[src/rtl/bk_serial_subtractor.sv]
// Multi-cycle WIDTH-bit subtractor (diff = a - b) processing one 4-bit slice per clock
// through a Brent-Kung prefix carry network, with a registered carry between slices.
module bk_serial_subtractor #(
  parameter int unsigned WIDTH = 16
) (
  input  logic             clk,
  input  logic             rst,
  input  logic             in_valid,
  output logic             in_ready,
  input  logic [WIDTH-1:0] a,
  input  logic [WIDTH-1:0] b,
  output logic             out_valid,
  input  logic             out_ready,
  output logic [WIDTH-1:0] diff,
  output logic             borrow,
  output logic             ovf,
  output logic             zero
);

  localparam int unsigned NSLICE = WIDTH / 4;
  localparam int unsigned CNT_W  = (NSLICE > 1) ? $clog2(NSLICE) : 1;
  localparam logic [CNT_W-1:0] LAST_SLICE = CNT_W'(NSLICE - 1);

  typedef enum logic [1:0] {
    S_IDLE,
    S_RUN,
    S_DONE
  } state_e;

  state_e           state_q, state_d;
  logic [WIDTH-1:0] a_q, a_d;
  logic [WIDTH-1:0] bn_q, bn_d;
  logic [WIDTH-1:0] acc_q, acc_d;
  logic [CNT_W-1:0] cnt_q, cnt_d;
  logic             carry_q, carry_d;
  logic [WIDTH-1:0] diff_q, diff_d;
  logic             borrow_q, borrow_d;
  logic             ovf_q, ovf_d;
  logic             zero_q, zero_d;
  logic             in_ready_q, in_ready_d;
  logic             out_valid_q, out_valid_d;

  // Current slice operands, selected by shifting so no part-select can run out of range
  logic [CNT_W+1:0] slice_sh;
  logic [WIDTH-1:0] a_sh, bn_sh;
  logic [3:0]       sa, sb;

  always_comb begin
    slice_sh = {cnt_q, 2'b00};
    a_sh     = a_q >> slice_sh;
    bn_sh    = bn_q >> slice_sh;
    sa       = a_sh[3:0];
    sb       = bn_sh[3:0];
  end

  // 4-bit Brent-Kung prefix carry network for one slice
  logic [3:0] p, g, sum;
  logic       g10, p10, g32, p32, g30, p30, g20, p20;
  logic       c1, c2, c3, cout;

  always_comb begin
    p    = sa ^ sb;
    g    = sa & sb;
    g10  = g[1] | (p[1] & g[0]);
    p10  = p[1] & p[0];
    g32  = g[3] | (p[3] & g[2]);
    p32  = p[3] & p[2];
    g30  = g32 | (p32 & g10);
    p30  = p32 & p10;
    g20  = g[2] | (p[2] & g10);
    p20  = p[2] & p10;
    c1   = g[0] | (p[0] & carry_q);
    c2   = g10 | (p10 & carry_q);
    c3   = g20 | (p20 & carry_q);
    cout = g30 | (p30 & carry_q);
    sum  = p ^ {c3, c2, c1, carry_q};
  end

  always_ff @(posedge clk or posedge rst) begin
    if (rst) begin
      state_q     <= S_IDLE;
      a_q         <= '0;
      bn_q        <= '0;
      acc_q       <= '0;
      cnt_q       <= '0;
      carry_q     <= 1'b1;
      diff_q      <= '0;
      borrow_q    <= 1'b0;
      ovf_q       <= 1'b0;
      zero_q      <= 1'b0;
      in_ready_q  <= 1'b1;
      out_valid_q <= 1'b0;
    end else begin
      state_q     <= state_d;
      a_q         <= a_d;
      bn_q        <= bn_d;
      acc_q       <= acc_d;
      cnt_q       <= cnt_d;
      carry_q     <= carry_d;
      diff_q      <= diff_d;
      borrow_q    <= borrow_d;
      ovf_q       <= ovf_d;
      zero_q      <= zero_d;
      in_ready_q  <= in_ready_d;
      out_valid_q <= out_valid_d;
    end
  end

  // Next-state logic; results are copied to the outputs only on the last slice,
  // so the held result stays intact while the next operation runs
  always_comb begin
    state_d  = state_q;
    a_d      = a_q;
    bn_d     = bn_q;
    acc_d    = acc_q;
    cnt_d    = cnt_q;
    carry_d  = carry_q;
    diff_d   = diff_q;
    borrow_d = borrow_q;
    ovf_d    = ovf_q;
    zero_d   = zero_q;

    unique case (state_q)
      S_IDLE: begin
        if (in_valid) begin
          a_d     = a;
          bn_d    = ~b;
          carry_d = 1'b1;
          cnt_d   = '0;
          state_d = S_RUN;
        end
      end
      S_RUN: begin
        acc_d   = (acc_q & ~(WIDTH'(4'hF) << slice_sh)) | (WIDTH'(sum) << slice_sh);
        carry_d = cout;
        cnt_d   = cnt_q + CNT_W'(1);
        if (cnt_q == LAST_SLICE) begin
          diff_d   = acc_d;
          borrow_d = ~cout;
          ovf_d    = c3 ^ cout;
          zero_d   = (acc_d == '0);
          cnt_d    = '0;
          state_d  = S_DONE;
        end
      end
      S_DONE: begin
        if (out_ready) begin
          state_d = S_IDLE;
        end
      end
      default: state_d = S_IDLE;
    endcase

    in_ready_d  = (state_d == S_IDLE);
    out_valid_d = (state_d == S_DONE);
  end

  assign in_ready  = in_ready_q;
  assign out_valid = out_valid_q;
  assign diff      = diff_q;
  assign borrow    = borrow_q;
  assign ovf       = ovf_q;
  assign zero      = zero_q;

endmodule

[config.mk]
export PLATFORM = ihp-sg13g2
export DESIGN_NAME = bk_serial_subtractor
export DESIGN_NICKNAME = d
export VERILOG_FILES = /design/src/rtl/bk_serial_subtractor.sv
export SDC_FILE = /design/constraint.sdc
export NUM_CORES = 1
export LEC_CHECK = 0
export ABC_AREA = 1
export BUFFER_PORTS_ARGS = -buffer_cell sg13g2_buf_2
export CAP_MARGIN = 10
export CORE_MARGIN = 25
export CORE_UTILIZATION = 45
export CTS_CLUSTER_DIAMETER = 30
export DETAILED_ROUTE_END_ITERATION = 12
export GPL_ROUTABILITY_DRIVEN = 0
export PLACE_DENSITY_LB_ADDON = 0.25
export SLEW_MARGIN = 15
export SYNTH_ARGS = -nofsm -noshare
export SYNTH_HDL_FRONTEND = slang
export SYNTH_SLANG_ARGS = --single-unit
[constraint.sdc]
create_clock -name clk -period 4.3 [get_ports clk]
set_input_delay 0.43 -clock clk [delete_from_list [all_inputs] [get_ports clk]]
set_output_delay 0.43 -clock clk [all_outputs]
set_load 0.01 [all_outputs]
[ihp-sg13g2_excerpts/config.mk]
# Some lines of ihp-sg13g2/config.mk
# A value set with ?= is a default, which the design's own settings replace.
export DONT_USE_CELLS += \
sg13g2_lgcp_1 \
sg13g2_sighold \
sg13g2_slgcp_1 \
sg13g2_dfrbp_2
export CORE_MARGIN ?= 17.5
export PLACE_DENSITY ?= 0.65
export MIN_ROUTING_LAYER    ?= Metal2
export MAX_ROUTING_LAYER    ?= Metal5
[ihp-sg13g2_excerpts/tech.lef]
# Some lines of ihp-sg13g2/lef/sg13g2_tech.lef
LAYER Metal2
  TYPE ROUTING ;
  DIRECTION VERTICAL ;
  PITCH 0.48 ;
  WIDTH 0.20 ;
END Metal2
LAYER Metal3
  TYPE ROUTING ;
  DIRECTION HORIZONTAL ;
  PITCH 0.42 ;
  WIDTH 0.20 ;
END Metal3
LAYER Metal4
  TYPE ROUTING ;
  DIRECTION VERTICAL ;
  PITCH 0.48 ;
  WIDTH 0.20 ;
END Metal4
LAYER Metal5
  TYPE ROUTING ;
  DIRECTION HORIZONTAL ;
  PITCH 0.42 ;
  WIDTH 0.20 ;
END Metal5
# Some lines of ihp-sg13g2/lef/sg13g2_stdcell.lef
SITE CoreSite
  CLASS CORE ;
  SIZE 0.48 BY 3.78 ;
END CoreSite
[ihp-sg13g2_excerpts/setRC.tcl]
# Some lines of ihp-sg13g2/setRC.tcl
# Resistance in kohm and capacitance in pF, per um of wire. Final timing uses extracted values instead.
set_layer_rc -layer Metal2 -resistance 2.53519E-03 -capacitance 1.69121E-04
set_layer_rc -layer Metal3 -resistance 1.54329E-03 -capacitance 1.82832E-04
set_layer_rc -layer Metal4 -resistance 6.31424E-04 -capacitance 1.66454E-04
set_layer_rc -layer Metal5 -resistance 6.84051E-04 -capacitance 8.57431E-05
set_wire_rc -signal -resistance 2.07259E-03 -capacitance 1.73072E-04
set_wire_rc -clock -resistance 2.48603E-03 -capacitance 1.44812E-04
[ihp-sg13g2_excerpts/cells.lib]
/* An excerpt, not the whole library; the values are those that the flow read. It holds, for a
   selection of cell families, the type with the most instances after synthesis (run 1). It also
   covers part of the worst setup path after synthesis (run 1). Delay tables are given for some arcs
   of that path, cut to the rows and columns near its slews and loads. Further tables are examples,
   with their first few index points only. Other cells, attributes and tables are omitted. */
/* ihp-sg13g2/lib/sg13g2_stdcell_typ_1p20V_25C.lib */
library (sg13g2_stdcell_typ_1p20V_25C) {
  delay_model : table_lookup;
  capacitive_load_unit (1,pf);
  leakage_power_unit : "1pW";
  time_unit : "1ns";
  voltage_unit : "1V";
  nom_temperature : 25;
  nom_voltage : 1.2;
  operating_conditions (sg13g2_stdcell_typ_1p20V_25C) {
    process : 1;
    temperature : 25;
    voltage : 1.2;
  }
  power_lut_template (POWER_7x7ds1) {
    variable_1 : input_transition_time;
    variable_2 : total_output_net_capacitance;
  }
  lu_table_template (TIMING_DELAY_7x7ds1) {
    variable_1 : input_net_transition;
    variable_2 : total_output_net_capacitance;
  }
  power_lut_template (passive_POWER_7x1ds1) {
    variable_1 : input_transition_time;
  }
  cell (sg13g2_a21oi_2) {
    area : 14.5152;
    pin (Y) {
      direction : "output";
      function : "!((A1*A2)+B1)";
      max_capacitance : 0.6;
      timing () {
        related_pin : "A1";
        timing_sense : negative_unate;
        timing_type : combinational;
        cell_rise (TIMING_DELAY_7x7ds1) {
          index_1 ("0.0186, 0.0966");
          index_2 ("0.001, 0.0468");
          values ( \
            "0.0426892, 0.17852", \
            "0.0672979, 0.210893" \
          );
        }
      }
    }
    pin (A1) {
      direction : "input";
      capacitance : 0.00581304;
    }
    pin (A2) {
      direction : "input";
      capacitance : 0.00608028;
    }
    pin (B1) {
      direction : "input";
      capacitance : 0.00564011;
    }
  }
  cell (sg13g2_buf_16) {
    area : 45.36;
    pin (X) {
      direction : "output";
      function : "A";
      max_capacitance : 4.8;
      timing () {
        related_pin : "A";
        timing_sense : positive_unate;
        timing_type : combinational;
        cell_fall (TIMING_DELAY_7x7ds1) {
          index_1 ("0.0186, 0.0966, 0.174");
          index_2 ("0.001, 0.3744, 0.624");
          values ( \
            "0.0631229, 0.12956, 0.165312", \
            "0.100157, 0.167888, 0.203552", \
            "0.124746, 0.194519, 0.230303" \
          );
        }
      }
    }
    pin (A) {
      direction : "input";
      capacitance : 0.0170499;
    }
  }
  cell (sg13g2_dfrbpq_1) {
    area : 48.9888;
    cell_leakage_power : 510.516;
    pin (Q) {
      direction : "output";
      function : "IQ";
      max_capacitance : 0.3;
      timing () {
        related_pin : "CLK";
        timing_sense : non_unate;
        timing_type : rising_edge;
        cell_fall (TIMING_DELAY_7x7ds1) {
          index_1 ("0.0186, 0.0966");
          index_2 ("0.001, 0.0234");
          values ( \
            "0.154285, 0.209118", \
            "0.191894, 0.246853" \
          );
        }
      }
    }
    pin (CLK) {
      direction : "input";
      capacitance : 0.00276968;
      internal_power () {
        rise_power (passive_POWER_7x1ds1) {
          index_1 ("0.0186, 0.0966, 0.174");
          values ( \
            "0.0110468, 0.0106605, 0.0106869" \
          );
        }
      }
    }
    pin (D) {
      direction : "input";
      capacitance : 0.00141962;
    }
    pin (RESET_B) {
      direction : "input";
      capacitance : 0.00508666;
    }
    ff (IQ,IQN) {
      clear : "RESET_B'";
      clocked_on : "CLK";
      next_state : "D";
    }
  }
  cell (sg13g2_inv_1) {
    area : 5.4432;
    cell_leakage_power : 63.0032;
    pin (Y) {
      direction : "output";
      function : "!(A)";
      max_capacitance : 0.3;
    }
    pin (A) {
      direction : "input";
      capacitance : 0.00286745;
    }
  }
  cell (sg13g2_nand2_1) {
    area : 7.2576;
    cell_leakage_power : 81.2456;
    pin (Y) {
      direction : "output";
      function : "!(A*B)";
      max_capacitance : 0.3;
      timing () {
        related_pin : "A";
        timing_sense : negative_unate;
        timing_type : combinational;
        cell_fall (TIMING_DELAY_7x7ds1) {
          index_1 ("0.0966, 0.174, 0.3294");
          index_2 ("0.001, 0.0234, 0.039");
          values ( \
            "0.0529312, 0.165599, 0.230177", \
            "0.0657727, 0.201198, 0.27019", \
            "0.083334, 0.257155, 0.338092" \
          );
        }
      }
      internal_power () {
        related_pin : "B";
        rise_power (POWER_7x7ds1) {
          index_1 ("0.0186, 0.0966");
          index_2 ("0.001, 0.0234");
          values ( \
            "0.00191815, 0.00206323", \
            "0.00176814, 0.00192937" \
          );
        }
      }
    }
    pin (A) {
      direction : "input";
      capacitance : 0.00288593;
    }
    pin (B) {
      direction : "input";
      capacitance : 0.00297812;
    }
  }
  cell (sg13g2_nor2_2) {
    area : 10.8864;
    pin (Y) {
      direction : "output";
      function : "!(A+B)";
      max_capacitance : 0.3;
      timing () {
        related_pin : "A";
        timing_sense : negative_unate;
        timing_type : combinational;
        cell_rise (TIMING_DELAY_7x7ds1) {
          index_1 ("0.0186, 0.0966");
          index_2 ("0.0234, 0.039, 0.0648");
          values ( \
            "0.106203, 0.15156, 0.226241", \
            "0.136898, 0.183051, 0.258155" \
          );
        }
      }
    }
    pin (A) {
      direction : "input";
      capacitance : 0.00580332;
    }
    pin (B) {
      direction : "input";
      capacitance : 0.00560432;
    }
  }
  cell (sg13g2_xnor2_1) {
    area : 14.5152;
    pin (Y) {
      direction : "output";
      function : "!(A^B)";
      max_capacitance : 0.3;
      timing () {
        related_pin : "B";
        timing_sense : non_unate;
        timing_type : combinational;
        cell_rise (TIMING_DELAY_7x7ds1) {
          index_1 ("0.0186, 0.0966");
          index_2 ("0.001, 0.0234");
          values ( \
            "0.04714, 0.18021", \
            "0.0754391, 0.216223" \
          );
        }
      }
    }
    pin (A) {
      direction : "input";
      capacitance : 0.00562179;
    }
    pin (B) {
      direction : "input";
      capacitance : 0.00508831;
    }
  }
}
-- After elaboration in Yosys (flattened, before gate mapping)
Cells that the tools add are included.
- register bits: 74
- bits of input ports: 36
- output and inout port bits: 21
- word-level logic and storage cells: 67
- $add $sub $neg: 1
- eq/ne operators: 5
- shift-type cells: 4
- mux-type cells: 9
- bitwise operators: 29
- reduce and logical (&&, ||, !) cells: 7
- operator list (operator ; number):
    $not 16->16 ; 2
    $shr 16x4->4 ; 2
    $and 16x16->16 ; 1
    $logic_not 16->1 ; 1
    $or 16x16->16 ; 1
    $shl 4x4->16 ; 1
    $shl 4x4->16 const A ; 1
    $and 1x1->1 ; 12
    $mux 2 ; 5
    $or 1x1->1 ; 8
    $xor 4x4->4 ; 2
    $eq 2x2->1 const B ; 3
    $pmux 2 s3 ; 1
    $reduce_and 2->1 ; 3
    $and 4x4->4 ; 1
    $logic_not 2->1 ; 2
    $pmux 2 s2 ; 1
    $add 2x1->2 const B ; 1
    $eq 2x1->1 const B ; 1
    $ne 2x2->1 const B ; 1
    $pmux 1 s2 ; 1
    $reduce_bool 2->1 ; 1
    $mux 1 ; 1
    $not 1->1 ; 1
    $xor 1x1->1 ; 1

-- Longest topological paths before layout
Gate-level depths: netlist (run 1).
- depth in word-level cells: 11
- mapped depth: 17
- gate-level depth less buffers: 16

-- Least setup slack after synthesis (run 1)
No wires, ideal clock.
- path kind: flip-flop to flip-flop
- from: register cnt_q[0]
- to: register zero_q (netlist: zero)
- library setup time: 117 ps
- data arrival time: 1337 ps
- data required time: 4183 ps
- setup slack: 2847 ps
- stages on the path, launching flop included: 15
- path buffers: 1
- period minus slack after synthesis: 1453 ps
- cell sequence: dfrbpq_1 buf_16 nor2_2 nand2_1 o21ai_1 nor2_2 xnor2_1 xnor2_1 inv_1 a21oi_2 nand3_1 nor2_1 nor2b_2 nand3_1 nand2_1
- word-level cells in the longest chain between the ends: 11
- elaborated cells between the ends (all ways): 25
- those cells by class: 1 x eq/ne; 4 x shift; 18 x bitwise; 2 x reduce/logical
- RTL lines (item ; line ; source):
    start, declared ; 34 ; logic [CNT_W-1:0] cnt_q, cnt_d;
    start signal, assigned ; 98 ; cnt_q <= cnt_d;
    $shr 16x4->4 (on tied branches) ; 50, 51 ;
    $xor 4x4->4 / $and 4x4->4 (equally long branches) ; 62, 63 ;
    $and 1x1->1 ; 64 ; g10 = g[1] | (p[1] & g[0]);
    $or 1x1->1 ; 64 ;
    $and 1x1->1 ; 70 ; g20 = g[2] | (p[2] & g10);
    $or 1x1->1 ; 70 ;
    $or 1x1->1 ; 74 ; c3 = g20 | (p20 & carry_q);
    $xor 4x4->4 ; 76 ; sum = p ^ {c3, c2, c1, carry_q};
    $shl 4x4->16 ; 134 ; acc_d = (acc_q & ~(WIDTH'(4'hF) << slice_sh)) | (WIDTH'(sum) << slice_sh);
    $or 16x16->16 ; 134 ;
    $logic_not 16->1 ; 141 ; zero_d = (acc_d == '0);
    end signal, assigned ; 103 ; zero_q <= zero_d;
    end, declared ; 39 ; logic zero_q, zero_d;
Several ways; a longest one is shown, not always the timed one.
A chain may end at the register's enable or synchronous reset.

-- Worst setup path in the final report (run 1)
Ends and elaborated chain as after synthesis.

-- Cells and area after synthesis (run 1), for the excerpt's cell types
- instances and area (cell type ; number ; total area (um^2)):
    nand2_1 ; 75 ; 544.3
    dfrbpq_1 ; 73 ; 3576.2
    inv_1 ; 35 ; 190.5
    nor2_2 ; 10 ; 108.9
    xnor2_1 ; 3 ; 43.5
    buf_16 ; 2 ; 90.7
    a21oi_2 ; 2 ; 29.0
    types not in the excerpt (20) ; 179 ; 1752.5
    total ; 379 ; 6335.7

-- Worst setup path after synthesis (run 1), arc by arc
No wires, ideal clock.
- path kind: flip-flop to flip-flop
- clock arrival at the launching flip-flop: 0.0000 ns
- arc by arc (cell type ; arc ; edge in and out ; input slew (ns) ; fanout ; load capacitance (pF) ; cell delay (ns) ; output arrival (ns)):
    dfrbpq_1 ; CLK->Q ; rise->fall ; 0.0000 ; 1 ; 0.0168 ; 0.1839 ; 0.1839
    buf_16 ; A->X ; fall->fall ; 0.0597 ; 9 ; 0.0400 ; 0.0896 ; 0.2735
    nor2_2 ; A->Y ; fall->rise ; 0.0248 ; 7 ; 0.0292 ; 0.1255 ; 0.3990
    nand2_1 ; A->Y ; rise->fall ; 0.1366 ; 1 ; 0.0031 ; 0.0714 ; 0.4704
    o21ai_1 ; B1->Y ; fall->rise ; 0.0516 ; 1 ; 0.0058 ; 0.0545 ; 0.5248
    nor2_2 ; B->Y ; rise->fall ; 0.0995 ; 2 ; 0.0079 ; 0.0541 ; 0.5790
    xnor2_1 ; B->Y ; fall->rise ; 0.0351 ; 3 ; 0.0121 ; 0.1200 ; 0.6990
    xnor2_1 ; A->Y ; rise->rise ; 0.1325 ; 3 ; 0.0088 ; 0.1390 ; 0.8380
    inv_1 ; A->Y ; rise->fall ; 0.1106 ; 3 ; 0.0118 ; 0.0813 ; 0.9193
    a21oi_2 ; A1->Y ; fall->rise ; 0.0586 ; 3 ; 0.0091 ; 0.0799 ; 0.9993
    nand3_1 ; C->Y ; rise->fall ; 0.0651 ; 1 ; 0.0028 ; 0.0839 ; 1.0832
    nor2_1 ; B->Y ; fall->rise ; 0.0676 ; 1 ; 0.0027 ; 0.0606 ; 1.1438
    nor2b_2 ; B_N->Y ; rise->rise ; 0.0510 ; 1 ; 0.0029 ; 0.1000 ; 1.2438
    nand3_1 ; A->Y ; rise->fall ; 0.0332 ; 1 ; 0.0028 ; 0.0601 ; 1.3039
    nand2_1 ; A->Y ; fall->rise ; 0.0510 ; 1 ; 0.0014 ; 0.0328 ; 1.3367
- data arrival time: 1.3367 ns
- data required time: 4.1833 ns
- setup slack: 2.8466 ns

==> results of run 1 <==
-- final timing paths --
check / from / end / slack, ns / depth (start not counted)
max in group asynchronous: rst / a_q[9] / 2.89 / 6
min reg2reg: diff[10] / diff[10] / 0.29 / 2
max: cnt_q[0] / zero / 2.37 / 16
min: b[14] / bn_q[14] / 0.24 / 2
min in group asynchronous: rst / diff[2] / 0.40 / 2
max reg2reg: cnt_q[0] / zero / 2.37 / 16
-- cell type report --
class	instances	area (um^2)
sequential	73	3576
inverter	38	219.5
clock buffer	17	391.9
multi-input combinational	252	2317
clock inverter	7	38.10
fill	833	6546
timing repair buffer	89	747.5
-- worst reg2reg max path: stages, from the launching register on --
cell and delay, ns:
dfrbpq_1 0.22, buf_1 0.17, nor2_2 0.09, buf_1 0.13, nand2_1 0.06, nand2_1 0.07, nor2_2 0.07, nand2_1 0.11
a21oi_2 0.11, xnor2_1 0.17, inv_1 0.12, a21oi_2 0.12, nand3_1 0.10, nor2_1 0.07, nor2b_2 0.11, nand3_1 0.06
nand2_1 0.04
-- cells by family after synthesis --
group,after synthesis,share of synthesized area (%)
muxes,14,4.009
AOI/OAI and AO/OA,72,10.71
buffers and inverters,54,6.988
xor gates and xnor gates,4,0.9164
and+or+nand+nor,162,20.93
DFF,73,56.44
-- flip-flops by register name, indices dropped and copies added, names as in the netlist --
signal	flops
a_q	16
acc_q	16
bn_q	16
borrow	1
carry_q	1
cnt_q	2
diff	16
in_ready	1
out_valid	1
ovf	1
state_q	1
zero	1
-- layer usage --
metal,wire length (um),part of all wire (%)
Metal4,113,0.99
Metal5,0,0
Metal2,6185,54
Metal3,5117,45
-- through the flow --
step | instance area [um^2] | hold WS (ns)
4_1_cts | 7290 | 0.2200
3_5_place_dp | 6860 | 0.2816
6_report | 7290 | 0.2361
3_3_place_gp | 6860 | 0.2801
5_1_grt | 7290 | 0.2121
2_1_floorplan | 6336 | 0.2667
-- cell usage after synthesis (all sizes together) (5+ instances only) --
| cell | instances | area share (%) |
|---|---|---|
| a21oi | 33 | 4.9 |
| a22oi | 5 | 0.86 |
| buf | 16 | 3.5 |
| dfrbpq | 73 | 56 |
| inv | 38 | 3.5 |
| mux2 | 14 | 4.0 |
| nand2 | 88 | 11 |
| nand3 | 22 | 3.2 |
| nor2 | 43 | 5.5 |
| o21ai | 33 | 4.7 |
==> run summary, run 1 <==
outcome -> finished with violations
violated checks -> fanout limit
Seq/Total Area, Yosys -> 56.44%
Layout area overhead -> 15.06%
Syn Area/Cell -> 16.72 um^2
DRT Pass-1 Iters -> 4
pre-CTS setup slack -> 2.327 ns
commonest non-fill, non-tap cell in the layout -> nand2_1
htree depth -> 4
post_cts resized -> 0
Cells after Synth -> 379
core area -> 13840 um^2
fin cells -> 476
Placed Cells -> 452
Max-slew headroom -> 85.96%
number of I/O port buffers -> 56
Crit path top cell by count -> nand2_1
Mapped Area -> 6336 um^2
max-slew violation count -> 0
setup TNS -> 0 ns
die width -> 168.7 um
CP delay by family, top -> simple AND/OR/NAND/NOR gates
min cycle time layout -> 1.935 ns
worst hold path class -> input pin to register
DR DRC count -> 0
Antenna Nets Post-Route -> 0
Vert. Die Dim -> 168.7 um
Total Routing Usage GR -> 5.673%
Diodes inserted -> 0
HPWL after detailed placement -> 8975 um
worst skew pair latency -> 0.34 ns
Final setup viols -> 0
routed via count -> 2684
1st-iter DRT viols -> 128
commonest non-fill, non-tap cells in the layout -> 75 x nand2_1, 73 x dfrbpq_1, 56 x buf_2, 42 x inv_1
Overflow after GRT -> 0
ys flop type -> dfrbpq_1
CTS tree -> built
Avg WL per Cell -> 23.99 um
GRT busiest layer -> Metal2
clk slew on worst S/H paths -> 0.03 ns
Root Driver -> buf_4
Worst Path Arrival -> 2.16 ns
first-pass GRT wire length -> 18120 um
Crit-path slowest cell -> dfrbpq_1
Final Hold Vio Count -> 0
setup bufs post-CTS -> 0
CP startpoint kind -> register
number of distinct library cells after synthesis -> 27
layout cell share with drive strength beyond 1 -> 21.43%
number of I/O pins -> 57
Layout Nets -> 507
grt Metal2 use -> 14.30%
pin count of the biggest net entering global routing -> 17
clk_skew -> 0.01648 ns
syn nets -> 415
CTS buffer count -> 17
worst path buffer plus inverter count -> 3
# Taps -> 0
number of max-cap violations -> 0
Seq cells post-synth -> 73
Metal3 usage -> 8.983%
number of global-route vias before repair -> 2919
max-fanout violation count -> 1
clk buf depth -> 2
Initial Util -> 45.79%
drt total wl -> 11420 um
site row count -> 31
critical path data required time -> 4.52 ns
fmax -> 516.8 MHz
Vias/cell -> 5.639
Final Cycle Share -> 45.00%
initial antenna violation count -> 0
Worst Path Max Fanout -> 6
post-layout util -> 52.69%
Ys Warns -> 1
Die ar. -> 28450 um^2
max incr delay on CP -> 0.22 ns
Slew @ Worst Pin -> 0.3522 ns
Metal4 usage -> 0%
WS Path Type -> register to register
Cell Chain, Critical Path -> buf_1 -> nor2_2 -> buf_1 -> nand2_1 -> nand2_1 -> nor2_2 -> nand2_1 -> a21oi_2 -> xnor2_1 -> inv_1 -> a21oi_2 -> nand3_1 -> nor2_1 -> nor2b_2 -> nand3_1 -> nand2_1
RSZ-0062 raised after global routing -> no
setup ws final -> 2.365 ns
CTS Hold Bufs -> 0
CP Capture Type -> register
Sink Count -> 73
Power of run 1 is not shown: default switching activity piles up to over one toggle a cycle in this logic, so the estimate is an artifact.
==> run 2, diff against run 1 <==
clock period = 2 ns   (was 4.3 ns; I/O delays follow)
==> run summary, run 2 (synthesized netlist as in run 1, its figures left out) <==
Die ar. -> 28450 um^2 (unchanged)
Sink Count -> 73 (unchanged)
Final Hold Vio Count -> 0 (unchanged)
first-pass GRT wire length -> 18850 um (+4.0%)
Layout Nets -> 523 (+3.2%)
htree depth -> 4 (unchanged)
Final setup viols -> 0 (unchanged)
Slew @ Worst Pin -> 0.3730 ns (+0.02080 ns)
Max-slew headroom -> 85.13% (-0.83 points)
Crit path top cell by count -> nand2_2
setup TNS -> 0 ns (unchanged)
commonest non-fill, non-tap cell in the layout -> nand2_1
CP Capture Type -> register
CTS buffer count -> 17 (unchanged)
clk_skew -> 0.005143 ns (-0.01134 ns)
clk slew on worst S/H paths -> 0.03 ns (about the same)
CP startpoint kind -> register
Overflow after GRT -> 0 (unchanged)
min cycle time layout -> 1.772 ns (-0.1626 ns)
pin count of the biggest net entering global routing -> 17 (unchanged)
CTS tree -> built
Worst Path Arrival -> 1.99 ns (-0.17 ns)
worst skew pair latency -> 0.33 ns (about the same)
Root Driver -> buf_4
Avg WL per Cell -> 23.78 um (-0.85%)
Worst Path Max Fanout -> 7 (+1)
routed via count -> 2756 (+2.7%)
number of I/O pins -> 57 (unchanged)
commonest non-fill, non-tap cells in the layout -> 75 x nand2_1, 72 x dfrbpq_1, 56 x buf_2, 42 x inv_1, 37 x buf_1
fmax -> 564.2 MHz (+9.2%)
drt total wl -> 11700 um (+2.5%)
Diodes inserted -> 0 (unchanged)
worst hold path class -> input pin to register
Final Cycle Share -> 88.62% (+44 points)
violated checks -> fanout limit
Antenna Nets Post-Route -> 0 (unchanged)
RSZ-0062 raised after global routing -> no
number of I/O port buffers -> 56 (unchanged)
number of max-cap violations -> 0 (unchanged)
die width -> 168.7 um (unchanged)
outcome -> finished with violations
DRT Pass-1 Iters -> 4 (unchanged)
# Taps -> 0 (unchanged)
max-fanout violation count -> 1 (unchanged)
Layout area overhead -> 18.64%
site row count -> 31 (unchanged)
WS Path Type -> register to register
core area -> 13840 um^2 (unchanged)
HPWL after detailed placement -> 9155 um (+2.0%)
1st-iter DRT viols -> 109 (-15%)
clk buf depth -> 2 (unchanged)
Total Routing Usage GR -> 5.881% (+0.21 points)
max incr delay on CP -> 0.27 ns (+0.05 ns)
Fillers -> 784 (-5.9%)
critical path data required time -> 2.22 ns (-2.30 ns)
Cell Chain, Critical Path -> nand2_2 -> inv_4 -> nand2_2 -> nand2_2 -> nor2_2 -> xnor2_1 -> nor2_1 -> nor2_1 -> xnor2_1 -> nand2_1 -> nand2_1 -> nor2_2 -> nand2_2 -> nor2b_2 -> nand3_1 -> nand2_1
Vert. Die Dim -> 168.7 um (unchanged)
DR DRC count -> 0 (unchanged)
number of global-route vias before repair -> 2942 (+0.79%)
Vias/cell -> 5.602 (-0.66%)
Initial Util -> 45.79% (unchanged)
max-slew violation count -> 0 (unchanged)
layout cell share with drive strength beyond 1 -> 20.93% (-0.49 points)
initial antenna violation count -> 0 (unchanged)
Crit-path slowest cell -> dfrbpq_1
==> run 2: cell types whose count changed in the layout (fill, tap and decap cells not counted) <==
cell	previous run	this run
dlygate4sd3_1	0	12
buf_1	33	37
dfrbpq_1	73	72
dfrbpq_2	0	1
==> run 2: per-layer routing <==
| metal | wire, um | vias to the layer above | track usage [%] | part of all wire (%) |
|---|---|---|---|---|
| Metal1 | - | 1503 | - | - |
| Metal2 | 6310 | 1220 | 14.83 | 54 |
| Metal3 | 5171 | 33 | 9.252 | 44 |
| Metal4 | 218 | 0 | 0.06319 | 1.9 |
| Metal5 | 0 | - | 0 | 0 |
==> run 2: path summary, 6_finish.rpt <==
kind | from | endpoint | slack, ns | cells past startpoint
setup / recovery | cnt_q[0] | zero | 0.23 | 16
max in group asynchronous | rst | bn_q[15] | 1.26 | 4
setup reg to reg | cnt_q[0] | zero | 0.23 | 16
hold / removal | b[3] | bn_q[3] | 0.01 | 2
min in group asynchronous | rst | acc_q[3] | 0.21 | 2
hold reg to reg | diff[11] | diff[11] | 0.29 | 2
==> run 2: worst max-delay path, delay by kind of cell (launching register included) <==
kind,cells,cell delay (ns)
buf+inv,1,0.09
xor+xnor,2,0.35
flops,1,0.27
simple gates,13,0.95
==> run 2: stage by stage <==
stage	cells	worst slack, ns	hold WS (ns)	instance area, um^2	utilization [%]
2_1_floorplan	379	0.3210	0.2667	6336	-
3_3_place_gp	455	0.2532	0.2797	6882	49.74
3_5_place_dp	455	0.1973	0.2822	6882	49.74
4_1_cts	485	0.1976	0.001383	7410	53.55
5_1_grt	492	0.007864	0.006301	7517	54.33
6_report	492	0.2276	0.01495	7517	54.33
==> run 2: layout make-up <==
cell class,count,area (um^2),share of cell area [%]
inverters,38,219.5,2.921
multi-input cells,252,2317,30.82
clock buffers,17,391.9,5.214
repair buffers,105,972.5,12.94
clock inverters,7,38.10,0.5069
flip-flops and latches,73,3578,47.60
==> run 2: timing repair <==
action,CTS,global route
setup buffers,0,1
hold endpoints to repair,6,6
hold buffers,6,6
endpoints found under the setup margin,0,1
resized for setup,0,1
Power of run 2 is left out for the same reason.
==> run 3, diff against run 2 <==
ABC_AREA = default   (was 1)
REMOVE_ABC_BUFFERS = 1   (was default)
==> run summary, run 3 <==
drt total wl -> 10700 um (-8.6%)
critical path data required time -> 2.21 ns (about the same)
setup TNS -> 0 ns (unchanged)
CP Capture Type -> register
DRT Pass-1 Iters -> 4 (unchanged)
worst path buffer plus inverter count -> 0 (-1)
number of I/O pins -> 57 (unchanged)
Yosys top cell area share -> 57.76% (+1.3 points)
pin count of the biggest net entering global routing -> 17 (unchanged)
Syn Area/Cell -> 20.76 um^2 (+24%)
clk_skew -> 0.005194 ns (+0.00005137 ns)
CTS buffer count -> 17 (unchanged)
routed via count -> 2426 (-12%)
Seq/Total Area, Yosys -> 57.76% (+1.3 points)
top cells by count, synth -> 70 x dfrbpq_1, 37 x mux2_1, 31 x nor2_1
number of max-cap violations -> 0 (unchanged)
Avg WL per Cell -> 26.68 um (+12%)
pre-CTS setup slack -> 0.1373 ns (-0.06001 ns)
commonest non-fill, non-tap cell in the layout -> dfrbpq_1
Crit-path slowest cell -> dfrbpq_1
setup bufs post-CTS -> 0 (unchanged)
CTS tree -> built
Cell Chain, Critical Path -> mux4_1 -> o21ai_1 -> nand2_1 -> xnor2_1 -> nor4_1 -> or4_1 -> nand4_1 -> o21ai_1
Root Driver -> buf_4
Slew @ Worst Pin -> 0.2823 ns (-0.09063 ns)
violated checks -> fanout limit
Diodes inserted -> 0 (unchanged)
CP startpoint kind -> register
htree depth -> 4 (unchanged)
Worst Path Max Fanout -> 7 (unchanged)
outcome -> finished with violations
RSZ-0062 raised after global routing -> no
HPWL after detailed placement -> 8113 um (-11%)
1st-iter DRT viols -> 131 (+20%)
DR DRC count -> 0 (unchanged)
clk slew on worst S/H paths -> 0.03 ns (about the same)
initial antenna violation count -> 0 (unchanged)
Sink Count -> 70 (-4.1%)
Final Cycle Share -> 93.09% (+4.5 points)
Vias/cell -> 6.050 (+8.0%)
worst hold path class -> input pin to register
fmax -> 537.1 MHz (-4.8%)
commonest non-fill, non-tap cells in the layout -> 70 x dfrbpq_1, 57 x buf_2, 37 x mux2_1, 31 x nor2_1, 27 x buf_1
die width -> 164.9 um (-2.3%)
Mapped Area -> 5937 um^2 (-6.3%)
Final Hold Vio Count -> 0 (unchanged)
largest area contributor in the netlist -> dfrbpq_1
Worst Path Arrival -> 2.07 ns (+0.08 ns)
Seq cells post-synth -> 70 (-4.1%)
clk buf depth -> 2 (unchanged)
number of global-route vias before repair -> 2581 (-12%)
Total Routing Usage GR -> 5.645% (-0.24 points)
setup ws final -> 0.1382 ns (-0.08946 ns)
CP delay by family, top -> simple AND/OR/NAND/NOR gates
Antenna Nets Post-Route -> 0 (unchanged)
Die ar. -> 27180 um^2 (-4.5%)
Crit path top cell by count -> o21ai_1
max-fanout violation count -> 1 (unchanged)
Final setup viols -> 0 (unchanged)
max incr delay on CP -> 0.34 ns (+0.07 ns)
Cells after Synth -> 286 (-25%)
Layout area overhead -> 21.76%
worst skew pair latency -> 0.34 ns (about the same)
number of distinct library cells after synthesis -> 29 (+7.4%)
core area -> 12950 um^2 (-6.4%)
Overflow after GRT -> 0 (unchanged)
top cells by area, synth -> dfrbpq_1 58%, mux2_1 11%, mux4_1 5.1%
Max-slew headroom -> 88.74% (+3.6 points)
number of I/O port buffers -> 56 (unchanged)
min cycle time layout -> 1.862 ns (+0.08946 ns)
Layout Nets -> 429 (-18%)
site row count -> 30 (-3.2%)
first-pass GRT wire length -> 16690 um (-11%)
max-slew violation count -> 0 (unchanged)
Vert. Die Dim -> 164.9 um (-2.3%)
count leader, synth -> dfrbpq_1
ys flop type -> dfrbpq_1
Placed Cells -> 358 (-21%)
WS Path Type -> register to register
# Taps -> 0 (unchanged)
fin cells -> 401 (-18%)
layout cell share with drive strength beyond 1 -> 18.95% (-2.0 points)
Ys Warns -> 1 (unchanged)
placed inst area -> 6519 um^2 (-5.3%)
Initial Util -> 45.83% (about the same)
fin area -> 7229 um^2 (-3.8%)
## run 3: stage by stage
step	hold WS, ns	utilization (%)
after floorplan	0.2623	-
after global placement	0.2747	50.32
after detailed placement	0.2802	50.32
after CTS	0.002500	55.66
after global routing	0.008451	55.80
final	0.02789	55.80
## run 3: repair_timing
| action | in CTS | in global routing |
|---|---|---|
| hold buffers | 15 | 1 |
| hold endpoints to repair | 15 | 1 |
| gates resized for setup | 0 | 1 |
| endpoints found under the setup margin | 0 | 1 |
## run 3: worst paths after layout
| check | from | cells after the start | to | slack [ns] |
|---|---|---|---|---|
| worst min register to register | bn_q[10] | 2 | bn_q[10] | 0.29 |
| min in group asynchronous | rst | 2 | bn_q[13] | 0.18 |
| worst max-delay path | cnt_q[0] | 8 | zero | 0.14 |
| worst min-delay path | out_ready | 2 | out_valid | 0.03 |
| worst max register to register | cnt_q[0] | 8 | zero | 0.14 |
| max in group asynchronous | rst | 4 | acc_q[9] | 1.28 |
## run 3: per-layer routing
metal,wire (um),track usage [%],up-vias
Metal5,0,0,-
Metal4,112,0.08459,0
Metal3,4846,9.079,20
Metal2,5739,13.97,1113
Metal1,-,-,1293
## run 3: cell type report
type	count	area, um^2
multi-input combinational	192	2313
clock buffer	17	391.9
fill	687	5726
inverter	12	65.32
sequential	70	3429
timing repair buffer	100	974.3
clock inverter	10	54.43
## run 3: cells by family (layout without fill, tap and decap cells)
kind of cell,Yosys count,in the layout,synth area share (%)
AOI/OAI and AO/OA,54,54,8.770
xor gates and xnor gates,8,8,1.956
buffers and inverters,24,139,3.270
DFF,70,70,57.76
muxes,45,45,16.44
and+or+nand+nor,85,85,11.80
Power of run 3 is left out for the same reason.
